File: config.mk
export PLATFORM = asap7
export DESIGN_NAME = data_mem_responder
export DESIGN_NICKNAME = d
export VERILOG_FILES = /design/src/rtl/data_mem_responder.sv
export SDC_FILE = /design/constraint.sdc
export NUM_CORES = 2
export LEC_CHECK = 0
export BUFFER_PORTS_ARGS = -buffer_cell BUFx2_ASAP7_75t_R
export CAP_MARGIN = 10
export CORE_MARGIN = 1.2
export CORE_UTILIZATION = 30
export CORNER = WC
export DETAILED_ROUTE_END_ITERATION = 6
export HOLD_SLACK_MARGIN = 5.0
export SLEW_MARGIN = 20
export SYNTH_ARGS = -nofsm -noshare
export SYNTH_HDL_FRONTEND = slang
export SYNTH_SLANG_ARGS = --single-unit
File: constraint.sdc
# times in ps, capacitances in fF
create_clock -name clock -period 1190 [get_ports clock]
set_input_delay 238 -clock clock [delete_from_list [all_inputs] [get_ports clock]]
set_output_delay 238 -clock clock [all_outputs]
set_load 2 [all_outputs]
File: src/rtl/data_mem_responder.sv
// Single-outstanding CPU data memory responder with configurable wait states.
// Optional misaligned-address error reporting is enabled with `define DMEM_ALIGN_CHECK_EN.
module data_mem_responder #(
    parameter int DEPTH_LOG2  = 6,
    parameter int WAIT_CYCLES = 2
) (
    input  logic        clock,
    input  logic        reset_n,
    input  logic        req_valid,
    output logic        req_ready,
    input  logic        req_write,
    input  logic [31:0] req_addr,
    input  logic [31:0] req_wdata,
    input  logic [3:0]  req_be,
    output logic        rsp_valid,
    input  logic        rsp_ready,
    output logic [31:0] rsp_rdata,
    output logic        rsp_err
);

    localparam int DEPTH = 1 << DEPTH_LOG2;
    localparam logic [3:0] WAIT_LOAD = (WAIT_CYCLES > 0) ? 4'(WAIT_CYCLES - 1) : 4'd0;

    typedef enum logic [1:0] {IDLE, WAIT, RESP} state_t;

    state_t                  state_reg, state_next;
    logic [3:0]              cnt_reg, cnt_next;
    logic                    enter_resp;
    logic                    lat_write_reg;
    logic [DEPTH_LOG2-1:0]   lat_idx_reg;
    logic [31:0]             lat_wdata_reg;
    logic [3:0]              lat_be_reg;
    logic [31:0]             rdata_reg;
    logic [31:0]             mem [DEPTH];

    logic                    accept;
    logic                    acc_write;
    logic [DEPTH_LOG2-1:0]   acc_idx;
    logic [31:0]             acc_wdata;
    logic [3:0]              acc_be;
    logic                    acc_misaligned;
    logic                    mem_we;
    logic [3:0]              lane_we;

    assign accept = req_valid && (state_reg == IDLE);

    // With zero wait states the access happens on the accept edge itself,
    // so the live request fields are used instead of the latched copies.
    assign acc_write = (state_reg == IDLE) ? req_write : lat_write_reg;
    assign acc_idx   = (state_reg == IDLE) ? req_addr[DEPTH_LOG2+1:2] : lat_idx_reg;
    assign acc_wdata = (state_reg == IDLE) ? req_wdata : lat_wdata_reg;
    assign acc_be    = (state_reg == IDLE) ? req_be : lat_be_reg;

`ifdef DMEM_ALIGN_CHECK_EN
    logic [1:0] lat_lsb_reg;
    logic       err_reg;
    logic       unused_addr;

    assign acc_misaligned = ((state_reg == IDLE) ? req_addr[1:0] : lat_lsb_reg) != 2'b00;
    assign unused_addr    = ^req_addr[31:DEPTH_LOG2+2];
    assign rsp_err        = err_reg;

    always_ff @(posedge clock or negedge reset_n) begin
        if (!reset_n) begin
            lat_lsb_reg <= 2'b00;
            err_reg     <= 1'b0;
        end else begin
            if (accept) lat_lsb_reg <= req_addr[1:0];
            if (enter_resp) err_reg <= acc_misaligned;
        end
    end
`else
    logic unused_addr;

    assign acc_misaligned = 1'b0;
    assign unused_addr    = ^{req_addr[31:DEPTH_LOG2+2], req_addr[1:0]};
    assign rsp_err        = 1'b0;
`endif

    always_comb begin
        state_next = state_reg;
        cnt_next   = cnt_reg;
        enter_resp = 1'b0;
        case (state_reg)
            IDLE: begin
                if (req_valid) begin
                    if (WAIT_CYCLES == 0) begin
                        state_next = RESP;
                        enter_resp = 1'b1;
                    end else begin
                        state_next = WAIT;
                        cnt_next   = WAIT_LOAD;
                    end
                end
            end
            WAIT: begin
                if (cnt_reg == 4'd0) begin
                    state_next = RESP;
                    enter_resp = 1'b1;
                end else begin
                    cnt_next = cnt_reg - 4'd1;
                end
            end
            RESP: begin
                if (rsp_ready) state_next = IDLE;
            end
            default: state_next = IDLE;
        endcase
    end

    always_ff @(posedge clock or negedge reset_n) begin
        if (!reset_n) begin
            state_reg     <= IDLE;
            cnt_reg       <= 4'd0;
            lat_write_reg <= 1'b0;
            lat_idx_reg   <= '0;
            lat_wdata_reg <= 32'd0;
            lat_be_reg    <= 4'd0;
            rdata_reg     <= 32'd0;
        end else begin
            state_reg <= state_next;
            cnt_reg   <= cnt_next;
            if (accept) begin
                lat_write_reg <= req_write;
                lat_idx_reg   <= req_addr[DEPTH_LOG2+1:2];
                lat_wdata_reg <= req_wdata;
                lat_be_reg    <= req_be;
            end
            if (enter_resp)
                rdata_reg <= (acc_write || acc_misaligned) ? 32'd0 : mem[acc_idx];
        end
    end

    // reset_n gates the write so a request seen during reset never lands in memory.
    assign mem_we = enter_resp && acc_write && !acc_misaligned && reset_n;

    generate
        for (genvar gi = 0; gi < 4; gi++) begin : g_lane
            assign lane_we[gi] = mem_we && acc_be[gi];
        end
    endgenerate

    // Memory contents are deliberately outside the reset domain.
    always_ff @(posedge clock) begin
        for (int i = 0; i < 4; i++) begin
            if (lane_we[i]) mem[acc_idx][8*i +: 8] <= acc_wdata[8*i +: 8];
        end
    end

    assign req_ready = (state_reg == IDLE);
    assign rsp_valid = (state_reg == RESP);
    assign rsp_rdata = rdata_reg;

endmodule
==> summary.txt <==
Run status
  • Status: complete, no violations

Logic synthesis
  • Netlist cell types: 41
  • Syn Inst Count: just over 10000
  • Post-Synthesis Cell Area: 1400 um2
  • Yosys top cell area share: between 40% and 50%
  • Cell taking the most area after synthesis: DFFHQNx1
  • Primary FF master, synth: DFFHQNx1
  • Async set or reset register ratio after synthesis: 3.80%
  • Number of storage elements in the synthesis netlist: 2129
  • Yosys Warn Count: 1
  • Sequential share of the synthesized area: 44.8%
  • Avg Inst Size Synth: 0.138 um2
  • Top cells by area in the synthesized netlist: DFFHQNx1, OA21x2, NAND2x1, AO21x1, BUFx3

Critical path
  • CP delay by family, top: simple AND/OR/NAND/NOR gates
  • WP data arrival: 1148 ps
  • Buf+Inv Stages, Crit Path: 1
  • Classification of the worst setup path: register to register
  • Highest cell delay on the worst timing path: 172 ps
  • Crit path capture type: register
  • Cell chain of the critical path: NAND2x2 > OR4x2 > AND2x2 > BUFx6f > OAI22x1 > OR4x1 > AO22x1 > OR5x1 > AO21x1
  • Crit Path Max Fanout: 42
  • Cell at the slowest stage of the critical path: DFFASRHQNx1
  • Required time of the critical path: between 1000 and 1500 ps
  • Element type at the critical path start: register

Global route
  • Largest net degree at the start of global routing: 74
  • Number of global-route vias before repair: 77400
  • All-layer global routing usage: 8.36%
  • Global route total overflow: 0
  • First-pass GRT wire length: 51.6 mm

Final layout
  • Commonest non-fill, non-tap cells in the layout: NAND2x1, OA21x2, DFFHQNx1
  • Most common library cell in the layout ignoring fill and taps: NAND2x1
  • Layout-stage area growth over the synthesis result: 2.29%
  • Largest register FFs: between 2000 and 2500
  • Number of antenna repair diodes: 0
  • Count of fill cells added during filler insertion: between 15000 and 20000
  • Nets@finish: 9542
  • Area taken by flip-flops and latches: 628 um2
  • Multi-input combinational cell area: 670 um2
  • Fraction of final layout cells sized beyond drive strength 1: 34.2%

Timing
  • Unrepaired setup endpoints after global routing: no
  • Total negative setup slack: 0 ps
  • Final Worst Setup Slack: 181 ps
  • Share of the cycle needed by the critical path after routing: 84.8%
  • Relative slew margins: 17.3%
  • Hold Fails Final Rpt: 0
  • Achievable Freq: a little under 1 GHz
  • Worst Max-Slew Pin Slew: roughly 260 ps
  • Time the worst path needs with I/O delays and setup: ~1000 ps
  • Worst hold slack across all endpoints: roughly 83 ps
  • Number of failing setup endpoints in the final timing report: 0
  • Final worst clock skew: 21.2 ps
  • Number of max-slew violations in the final report: 0

Routing
  • Total iterations of the first detailed-routing run: 4
  • WL final: roughly 37 mm
  • Number of vias after detailed routing: 94200
  • WL per Instance: 3.57 um
  • ANT nets after route: 0
  • Post-DR vias/cell: around 9.1
  • DRC violation count after routing: 0
  • Detailed router's first-iteration violation count: 1982

CTS
  • Maximum count of clock buffers along a single path: 3
  • Number of cells upsized or downsized after cts: 0
  • Root buf cell: BUFx16f
  • Number of buffers added by the clock tree synthesis step: 120
  • CTS H-Tree Depth: 3
  • TritonCTS clock tree: done
  • Post-CTS repair timing setup buffer count: 0
  • # hold bufs at CTS: 0
  • Clock Latency Late Sink: 157 ps
  • Clk sinks: 2129
  • Clock slew at the register clock pins of the worst setup and hold paths: ~23 ps

Floorplan
  • Starting utilization of the core area: 30.2%
  • # rows: about 250
  • Die extent in y: 70.7 um
  • Die span in x: about 71 um
  • Top-level port count: 108
  • Placeable core region: 4640 um2
  • Die Footprint: 5000 um2

Power
  • Pwr Density: roughly 4400 nW/um2
  • Static Leakage: 20400 nW
  • Max IR drop VDD: 2.61 mV

Placed design
  • Post-detail-place hpwl: 21.3 mm
  • PortBufs: 80
  • RD Place Congestion: 0.561
  • Post-placement setup slack: roughly 190 ps

Hold path
  • Class of the tightest hold or removal check: register to register

Job
  • Max-cap check violation count: 0
-- worst paths after layout --
path                               startpoint            end  slack [ps]  cells after the start
worst max-delay path             state_reg[0]   rsp_rdata[6]         181                      9
worst min-delay path            rsp_rdata[30]  rsp_rdata[30]          83                      1
worst max register to register   state_reg[0]   rsp_rdata[6]         181                      9
worst min register to register  rsp_rdata[30]  rsp_rdata[30]          83                      1
max in group asynchronous             reset_n  rsp_rdata[22]         870                      2
min in group asynchronous             reset_n  rsp_rdata[13]         105                      1
-- metrics by stage --
stage	instance area [um2]	cells	total power [mW]	util, %
finish	1430	10300	6.30	30.9
CTS	1420	10300	6.25	30.6
global placement	1350	10000	4.69	29.1
global route	1430	10300	6.45	30.9
floorplan	1400	10200	4.17	-
detailed placement	1350	10000	4.69	29.1
-- logic make-up (layout without fill, tap and decap cells) --
kind of cell	count (synthesis)	in the layout	share of synthesized area [%]
and+or+nand+nor	3070	3070	19.5
buffers and inverters	1313	675	7.34
AOI/OAI and AO/OA	3618	3618	28.3
DFF	2129	2129	44.8
other	2	82	0.00625
-- cell usage after synthesis, types with 3 or more instances --
library cell     n
AND5x1          12
OA222x2         44
OA22x2         284
BUFx4f          12
AND2x2          77
BUFx2          592
AO21x1         634
BUFx3          543
AND2x4           4
OR5x1            3
NAND2x1       2143
OA31x2           8
OAI21x1          7
INVx1          134
BUFx12f          3
AO22x1          16
OA211x2        125
OR3x1          380
AND4x1         160
OA21x2        2124
OAI22x1        280
BUFx6f          28
AO31x2          25
NAND3x1          3
OR4x1          105
AND3x1          78
AOI22x1         23
AOI21x1         46
OR2x2            6
DFFASRHQNx1     81
DFFHQNx1      2048
NOR2x1          94
-- report_power, final --
| part | internal, mW | switching, mW |
|---|---|---|
| clock network | 0.984 | 0.617 |
| registers | 1.89 | 0.100 |
| logic | 1.12 | 1.57 |
| total | 3.99 | 2.29 |
-- routing by layer --
layer | global-route usage [%] | part of all wire, % | wire, um | vias to the layer above
M1 | - | - | - | 33300
M3 | 16.5 | 47 | 17300 | 5285
M2 | 21.1 | 41 | 15300 | 55200
M7 | 0 | 0 | 0 | -
M4 | 1.98 | 10 | 3750 | 369
M5 | 0.995 | 1.5 | 549 | 2
M6 | 0 | 0.0081 | 3 | 0
-- final cells by class --
cell class              instances  share of cell area (%)
clock buffers                 190                    4.59
inverters                     135                   0.415
repair buffers                313                    2.27
flip-flops and latches       2129                    43.8
well taps                     758                    1.54
multi-input cells            6688                    46.8
clock inverters                37                   0.316
tie cells                      82                   0.250
Note: power is estimated with default switching activity, not from simulation.
